`config.mk`:
```
export PLATFORM = ihp-sg13g2
export DESIGN_NAME = video_out_gen
export DESIGN_NICKNAME = d
export VERILOG_FILES = /design/src/rtl/video_out_gen.sv
export SDC_FILE = /design/constraint.sdc
export NUM_CORES = 1
export LEC_CHECK = 0
export ABC_AREA = 1
export BUFFER_PORTS_ARGS = -buffer_cell sg13g2_buf_4
export CAP_MARGIN = 20
export CORE_ASPECT_RATIO = 0.7
export CORE_MARGIN = 22
export CORE_UTILIZATION = 40
export DETAILED_ROUTE_END_ITERATION = 6
export SYNTH_ARGS = -nofsm -noshare
export SYNTH_HDL_FRONTEND = slang
export SYNTH_SLANG_ARGS = --single-unit
```
`constraint.sdc`:
```
create_clock -name clk -period 0.9 [get_ports clk]
set_input_delay 0.09 -clock clk [delete_from_list [all_inputs] [get_ports clk]]
set_output_delay 0.09 -clock clk [all_outputs]
set_load 0.05 [all_outputs]
```
`src/rtl/video_out_gen.sv`:
```
// Raster-timed pixel output stage: pops 8-bit pixels from a show-ahead FIFO and
// emits them with fixed horizontal/vertical blanking, underflow and frame-done flags.
module video_out_gen #(
    parameter int WIDTH   = 640,
    parameter int HEIGHT  = 480,
    parameter int H_BLANK = 160,
    parameter int V_BLANK = 45
) (
    input  logic       clk,
    input  logic       nRST,
    input  logic       enable,
    input  logic       empty,
    input  logic [7:0] pixel_in,
    output logic       r_e,
    output logic [7:0] pixel_out,
    output logic       line_valid,
    output logic       frame_valid,
    output logic       frame_done,
    output logic       underflow
);

    localparam int H_TOTAL = WIDTH + H_BLANK;
    localparam int V_TOTAL = HEIGHT + V_BLANK;
    localparam int HW      = $clog2(H_TOTAL);
    localparam int VW      = $clog2(V_TOTAL);

    localparam logic [HW-1:0] H_LAST     = HW'(H_TOTAL - 1);
    localparam logic [HW-1:0] H_ACT_LAST = HW'(WIDTH - 1);
    localparam logic [VW-1:0] V_LAST     = VW'(V_TOTAL - 1);
    localparam logic [VW-1:0] V_ACT_LAST = VW'(HEIGHT - 1);

    typedef enum logic [1:0] {
        IDLE   = 2'd0,
        ACTIVE = 2'd1,
        HBLANK = 2'd2,
        VBLANK = 2'd3
    } state_t;

    state_t        r_state;
    state_t        w_state_next;
    logic [HW-1:0] r_h_cnt;
    logic [HW-1:0] w_h_next;
    logic [VW-1:0] r_v_cnt;
    logic [VW-1:0] w_v_next;
    logic          w_start;
    logic          w_frame_end;
    logic          w_line_end;
    logic          w_pop;
    logic          w_starve;

    // FIFO handshake: empty=0 means pixel_in holds a valid head word; r_e=1 is
    // the consumer's accept, and the word is consumed at the clk edge where r_e=1.
    // Only ACTIVE cycles ever accept, so words arriving during blanking wait.
    assign w_pop      = (r_state == ACTIVE) && !empty;
    assign w_starve   = (r_state == ACTIVE) && empty;
    assign r_e        = w_pop;
    assign w_line_end = (r_h_cnt == H_LAST);

    always_ff @(posedge clk or negedge nRST) begin
        if (!nRST) begin
            r_state <= IDLE;
            r_h_cnt <= '0;
            r_v_cnt <= '0;
        end else begin
            r_state <= w_state_next;
            r_h_cnt <= w_h_next;
            r_v_cnt <= w_v_next;
        end
    end

    always_comb begin
        w_state_next = r_state;
        w_h_next     = r_h_cnt;
        w_v_next     = r_v_cnt;
        w_start      = 1'b0;
        w_frame_end  = 1'b0;
        case (r_state)
            IDLE: begin
                w_h_next = '0;
                w_v_next = '0;
                if (enable && !empty) begin
                    w_state_next = ACTIVE;
                    w_start      = 1'b1;
                end
            end
            ACTIVE: begin
                w_h_next = r_h_cnt + 1'b1;
                if (r_h_cnt == H_ACT_LAST) w_state_next = HBLANK;
            end
            HBLANK: begin
                if (w_line_end) begin
                    w_h_next     = '0;
                    w_v_next     = r_v_cnt + 1'b1;
                    w_state_next = (r_v_cnt < V_ACT_LAST) ? ACTIVE : VBLANK;
                end else begin
                    w_h_next = r_h_cnt + 1'b1;
                end
            end
            VBLANK: begin
                if (w_line_end) begin
                    w_h_next = '0;
                    if (r_v_cnt == V_LAST) begin
                        // Last cycle of the frame: enable is re-sampled here only.
                        w_frame_end  = 1'b1;
                        w_v_next     = '0;
                        w_state_next = (enable && !empty) ? ACTIVE : IDLE;
                    end else begin
                        w_v_next = r_v_cnt + 1'b1;
                    end
                end else begin
                    w_h_next = r_h_cnt + 1'b1;
                end
            end
            default: w_state_next = IDLE;
        endcase
    end

    always_ff @(posedge clk or negedge nRST) begin
        if (!nRST) begin
            pixel_out   <= 8'h00;
            line_valid  <= 1'b0;
            frame_valid <= 1'b0;
            frame_done  <= 1'b0;
            underflow   <= 1'b0;
        end else begin
            pixel_out   <= w_pop ? pixel_in : 8'h00;
            line_valid  <= (r_state == ACTIVE);
            frame_valid <= (r_state == ACTIVE) || (r_state == HBLANK);
            frame_done  <= w_frame_end;
            if (w_start) begin
                underflow <= 1'b0;
            end else if (w_starve) begin
                underflow <= 1'b1;
            end
        end
    end

endmodule

```
==> impl_metrics.json, run 1 <==
{
  "grt_antenna_before_repair": 0,
  "post-place-ws_ns": -0.133,
  "fin_crit_ns": 1.09,
  "dieArea_mm2": 0.0171,
  "failed_checks": "setup timing",
  "synth_compound_area_share_pct": 7.36,
  "grt_use_total_pct": 5.07,
  "multi_input_comb_area_mm2": 0.00121,
  "crit_chain": "nand3_1 > nor3_2 > buf_2 > nand4_1 > nand2_2 > nand2_2 > nand2_1 > nand2_1",
  "worst-endpoint-required_ns": 1.02,
  "coreArea_mm2": 0.00699,
  "report.final.hold_viol_count": 0,
  "die_h_um": 116,
  "timing.hold.worst.class": "in -> reg",
  "grt_start_max_net_pins": 9,
  "synth_cell_types": 22,
  "timing.clock.skew_ns": 0.00621,
  "tritoncts.num_buffers": 9,
  "startpoint_type": "flip-flop",
  "status": "complete, but fails checks",
  "cts-root-to-sink-buffers": 2,
  "sequential_cell_area_mm2": 0.00167,
  "number_of_buffers_added_on_ports": 24,
  "sequential_to_total_area_share_from_yosys_stat_pct": 55.9,
  "clkSlewWorstSetupHoldPaths_ns": 0.04,
  "dpl.hpwl_mm": 4.08,
  "worst_slew_pin_slew_ns": 0.216,
  "metal4WireLength_um": 236,
  "drt-metal2-wl_mm": 3.18,
  "final_core_utilization_pct": 60.7,
  "finish.net_count": 302,
  "syn_area_per_cell_um2": 16.2,
  "cts.root.buffer_cell": "buf_4",
  "routed-wl-metal3_mm": 2.70,
  "max_cap_violations": 0,
  "wirelength_mm": 6.16,
  "area_delta_synth_final_pct": 42.3,
  "post-route-period-util_pct": 121,
  "timing.final.max_slew_violations": 0,
  "number_of_global_route_vias_before_repair": 1571,
  "critPathMaxFanout": 3,
  "vias": 1528,
  "detail_route.drc_violations": 0,
  "num_tap_cells": 0,
  "vdd_drop_max_mv": 11.9,
  "post_synthesis_register_bit_count": 34,
  "grt_overflow": 0,
  "clkLatencyLatePin_ns": 0.23,
  "placementRows": 18,
  "finalSetupTns_ns": -2.20,
  "synth_simple_gate_area_share_pct": 29.1,
  "worst-setup-path-type": "reg -> reg",
  "placed_cells": 257,
  "tritoncts_clock_tree": "built",
  "timing.max_slew.rel_slack_pct": 91.4,
  "drt-wirelength-per-cell_um": 20.9,
  "post_route_setup_slack_ns": -0.186,
  "fanout_violations": 0,
  "critPathArrivalTime_ns": 1.21,
  "timing.critical_path.slowest_stage_cell": "dfrbpq_2",
  "gpl.final_weighted_congestion": 0.548,
  "route.antenna.remaining_nets": 0,
  "layout_common_cells": "buf_1, buf_4, dfrbpq_1",
  "wire_length_of_the_first_global_routing_pass_mm": 9.45,
  "final.fill_count": 377,
  "num_io_pins": 25,
  "finalSetupViolations": 17,
  "yosysWarnings": 1,
  "p_per_area_mw_per_mm2": 1170,
  "finalNonFillerCells": 295,
  "synthesis.area_mm2": 0.00298,
  "final_layout_size_suffix_gt1_share_pct": 29.8,
  "post_drt_via_cell_ratio": 5.18,
  "mux_share_of_post_synthesis_cell_area_pct": 0,
  "timing.critical_path.slowest_cell_delay_ns": 0.20,
  "htree_num_levels": 3,
  "synth_comb_area_leader": "simple AND/OR/NAND/NOR gates",
  "antennaDiodeCount": 0,
  "worstSetupEndpointType": "flip-flop",
  "drt-pass1-iter-count": 4,
  "post_synth_inst_count": 184,
  "layout_commonest_cell": "buf_1",
  "power.static_leakage_nw": 198,
  "cts.sinks": 34,
  "synth_xor_area_share_pct": 1.46,
  "rsz0062_at_grt": "yes",
  "chipWidth_um": 147,
  "max_freq_mhz": 921,
  "drtIter0Drc": 85,
  "synthesis.nets": 196,
  "initial_core_util_pct": 42.7
}
==> logic make-up after synthesis <==
kind of cell / after synthesis
and+or+nand+nor: 102
DFF: 34
buffers and inverters: 25
AOI/OAI and AO/OA: 20
xor gates and xnor gates: 3
==> repair_timing <==
| action | 4_1_cts | 5_1_grt |
|---|---|---|
| setup buffers | 13 | 6 |
| resized for setup | 15 | 14 |
| pin swaps | 5 | 7 |
| hold endpoints to repair | 4 | 4 |
| hold buffers | 4 | 4 |
| gates cloned | 0 | 0 |
| setup endpoints to repair | 18 | 21 |
==> synth_stat cells, drive strengths merged <==
cell type	number	area, µm²
xnor2	3	43.5
dfrbpq	34	1670
and3	1	12.7
a21oi	14	165
buf	3	61.7
nand3	8	72.6
nand2b	4	41.7
nor2b	10	90.7
nand3b	1	12.7
nand4	1	10.9
o21ai	6	54.4
nor2	26	200
inv	22	123
nor3	13	140
nand2	38	287
==> report_power, final <==
group | internal (mW) | switching (mW)
Combinational | 0.753 | 0.933
Clock | 0.398 | 0.382
Sequential | 2.41 | 0.0944
==> layer usage <==
metal | up-vias | GRT usage (%) | part of all wire [%]
Metal3 | 30 | 8.27 | 44
Metal1 | 829 | - | -
Metal5 | - | 0 | 0.68
Metal2 | 667 | 12.4 | 52
Metal4 | 2 | 0.134 | 3.8
==> layout make-up <==
cell class / count / share of cell area (%)
multi-input combinational: 125 / 28.6
clock inverter: 6 / 0.770
clock buffer: 10 / 3.25
inverter: 22 / 2.99
sequential: 34 / 39.5
timing repair buffer: 98 / 24.9
==> per-stage QoR <==
stage / cell area [µm²] / hold slack, ns / total power [mW]
2_1_floorplan: 3000 / 0.180 / 3.40
3_5_place_dp: 3690 / 0.244 / 3.87
5_1_grt: 4240 / 0.0320 / 5.23
3_3_place_gp: 3690 / 0.243 / 3.84
6_report: 4240 / 0.0288 / 4.97
4_1_cts: 4100 / 0.00358 / 4.88
==> critical path, delay by kind of cell (launching register included) <==
kind          cells  cell delay (ns)
simple gates      7             0.65
flops             1             0.20
buf+inv           1             0.13
==> worst paths after layout <==
check / end / slack (ns) / start / cells after the start
max reg2reg: r_state[0]$_DFFE_PN0P_ / -0.19 / r_h_cnt[0]$_DFF_PN0_ / 8
max: r_state[0]$_DFFE_PN0P_ / -0.19 / r_h_cnt[0]$_DFF_PN0_ / 8
min reg2reg: underflow$_DFFE_PN0P_ / 0.31 / underflow$_DFFE_PN0P_ / 2
min in group asynchronous: r_v_cnt[6]$_DFFE_PN0P_ / 0.13 / nRST / 2
max in group asynchronous: frame_valid$_DFF_PN0_ / 0.56 / nRST / 2
min: underflow$_DFFE_PN0P_ / 0.03 / empty / 3
==> flip-flops by register name, summed over array words and instances (netlist names) <==
signal	flops
pixel_out	8
underflow	1
line_valid	1
r_v_cnt	10
r_state	2
frame_done	1
r_h_cnt	10
frame_valid	1
Note: power is estimated with default switching activity, not from simulation.
==> run 2: changes to the inputs <==
--- a/config.mk
+++ b/config.mk
@@ -6,12 +6,12 @@
 export NUM_CORES = 1
 export LEC_CHECK = 0
 export ABC_AREA = 1
-export BUFFER_PORTS_ARGS = -buffer_cell sg13g2_buf_4
 export CAP_MARGIN = 20
 export CORE_ASPECT_RATIO = 0.7
 export CORE_MARGIN = 22
 export CORE_UTILIZATION = 40
 export DETAILED_ROUTE_END_ITERATION = 6
+export DONT_BUFFER_PORTS = 1
 export SYNTH_ARGS = -nofsm -noshare
 export SYNTH_HDL_FRONTEND = slang
 export SYNTH_SLANG_ARGS = --single-unit
==> impl_metrics.json, run 2 (synthesis gave the netlist of run 1 again) <==
{
  "drt-metal2-wl_mm": 2.93,
  "worst-setup-path-type": "reg -> reg",
  "sequentialPowerShare_pct": 57.1,
  "cts-root-to-sink-buffers": 2,
  "p_per_area_mw_per_mm2": 1210,
  "power.static_leakage_nw": 218,
  "tritoncts_clock_tree": "built",
  "gpl.final_weighted_congestion": 0.555,
  "timing.critical_path.slowest_cell_delay_ns": 0.18,
  "rsz0062_at_grt": "yes",
  "biggestRegsByFlops": "r_h_cnt (10), r_v_cnt (10), pixel_out (8)",
  "post-place-ws_ns": -0.163,
  "route.antenna.remaining_nets": 0,
  "die_h_um": 116,
  "post-route-period-util_pct": 117,
  "report.final.hold_viol_count": 0,
  "cts.root.buffer_cell": "buf_4",
  "layout_commonest_cell": "buf_1",
  "post_drt_via_cell_ratio": 5.20,
  "max_freq_mhz": 953,
  "grt_start_max_net_pins": 35,
  "grt_overflow": 0,
  "topRoutingLayerUsed": "Metal4",
  "timing.max_slew.rel_slack_pct": 90.8,
  "htree_num_levels": 3,
  "clkLatencyLatePin_ns": 0.22,
  "fin_crit_ns": 1.05,
  "power.clock.fraction_pct": 16.2,
  "final_layout_size_suffix_gt1_share_pct": 22.3,
  "num_io_pins": 25,
  "crit_chain": "nand3_1 > nor3_2 > a21oi_2 > nor2_2 > buf_8 > nand3_1 > o21ai_1",
  "number_of_global_route_vias_before_repair": 1464,
  "area_delta_synth_final_pct": 29.6,
  "metal4WireLength_um": 76,
  "cts.sinks": 34,
  "timing.final.max_slew_violations": 0,
  "power.share.combinational_pct": 26.8,
  "grt_antenna_before_repair": 0,
  "p_switching_mw": 1.35,
  "finalNonFillerCells": 265,
  "num_tap_cells": 0,
  "status": "complete, but fails checks",
  "drt-pass1-iter-count": 4,
  "worst-endpoint-required_ns": 0.99,
  "max_cap_violations": 0,
  "critPathMaxFanout": 8,
  "internal_power_mw": 3.34,
  "number_of_buffers_added_on_ports": 0,
  "coreArea_mm2": 0.00699,
  "timing.hold.worst.class": "in -> reg",
  "initial_core_util_pct": 42.7,
  "dpl.hpwl_mm": 3.83,
  "finish.net_count": 273,
  "clkSlewWorstSetupHoldPaths_ns": 0.04,
  "placementRows": 18,
  "worst_slew_pin_slew_ns": 0.231,
  "chipWidth_um": 147,
  "fanout_violations": 1,
  "drt-wirelength-per-cell_um": 20.3,
  "grt_use_total_pct": 4.61,
  "dieArea_mm2": 0.0171,
  "wirelength_mm": 5.38,
  "startpoint_type": "flip-flop",
  "layout_common_cells": "buf_1, dfrbpq_1, nand2_1",
  "tritoncts.num_buffers": 9,
  "detail_route.drc_violations": 0,
  "drtIter0Drc": 88,
  "routed-wl-metal3_mm": 2.38,
  "power_mw": 4.69,
  "worstSetupEndpointType": "flip-flop",
  "post_route_setup_slack_ns": -0.150,
  "failed_checks": "fanout limit, setup timing",
  "timing.clock.skew_ns": 0.00631,
  "vias": 1378,
  "timing.critical_path.slowest_stage_cell": "dfrbpq_1",
  "power.switching_fraction_pct": 28.7,
  "finalSetupViolations": 18,
  "antennaDiodeCount": 0,
  "critical_path.most_common_cell": "nand3_1",
  "wire_length_of_the_first_global_routing_pass_mm": 8.68,
  "placed_cells": 229,
  "critPathArrivalTime_ns": 1.14,
  "vdd_drop_max_mv": 30.5
}
==> run 2: cell types whose count changed in the layout (fill, tap and decap cells not counted), sizes merged <==
cell         delta
dlygate4sd3     +1
buf            -31
==> run 2: what timing repair did <==
item                       4_1_cts  5_1_grt
setup buffers                    6        6
resized for setup               18        8
setup endpoints to repair       18       22
pin swaps                        2        3
hold buffers                     9        1
cloned                           0        0
hold endpoints to repair        41       34
==> run 2: power by group through the flow <==
stage	clock (mW)	sequential, mW	combinational [mW]
5_1_grt	0.853	2.69	1.38
3_3_place_gp	0	2.70	0.942
3_5_place_dp	0	2.70	0.982
4_1_cts	0.786	2.68	1.14
6_report	0.758	2.67	1.26
2_1_floorplan	0	2.71	0.697
==> run 2: final timing paths <==
path / from / endpoint / slack, ns / cells past startpoint
setup / recovery: r_h_cnt[2]$_DFF_PN0_ / r_v_cnt[2]$_DFFE_PN0P_ / -0.15 / 7
hold / removal: empty / pixel_out[2]$_DFF_PN0_ / 0.04 / 3
setup reg to reg: r_h_cnt[2]$_DFF_PN0_ / r_v_cnt[2]$_DFFE_PN0P_ / -0.15 / 7
hold reg to reg: underflow$_DFFE_PN0P_ / underflow$_DFFE_PN0P_ / 0.31 / 2
max in group asynchronous: nRST / r_v_cnt[3]$_DFFE_PN0P_ / 0.80 / 1
min in group asynchronous: nRST / r_h_cnt[9]$_DFF_PN0_ / 0.07 / 1
==> run 2: layout make-up <==
class                   instances  area, µm²
repair buffers                 69        693
multi-input cells             125       1210
clock buffers                   9        131
inverters                      22        127
flip-flops and latches         34       1670
clock inverters                 6       32.7
fillers                       385       3120
==> run 2: metal layers <==
metal,vias to the layer above,track usage [%]
Metal5,-,0
Metal4,0,0
Metal3,19,7.33
Metal2,589,11.6
Metal1,770,-
==> run 2: worst max-delay path: cells and delay by family, from the launching register on <==
family | cells | cell delay [ns]
flops | 1 | 0.18
compound gates | 2 | 0.16
simple gates | 4 | 0.46
buf+inv | 1 | 0.11
==> run 2: per-stage QoR <==
stage / setup TNS (ns) / utilization (%) / hold slack (ns) / instance area (µm²)
after global placement: -1.74 / 47.3 / 0.182 / 3310
final: -2.07 / 55.3 / 0.0441 / 3860
after global routing: -3.89 / 55.3 / 0.0293 / 3860
after detailed placement: -2.23 / 47.3 / 0.182 / 3310
after floorplan: -0.305 / - / 0.180 / 3000
after CTS: -2.04 / 53.6 / -0.0237 / 3750
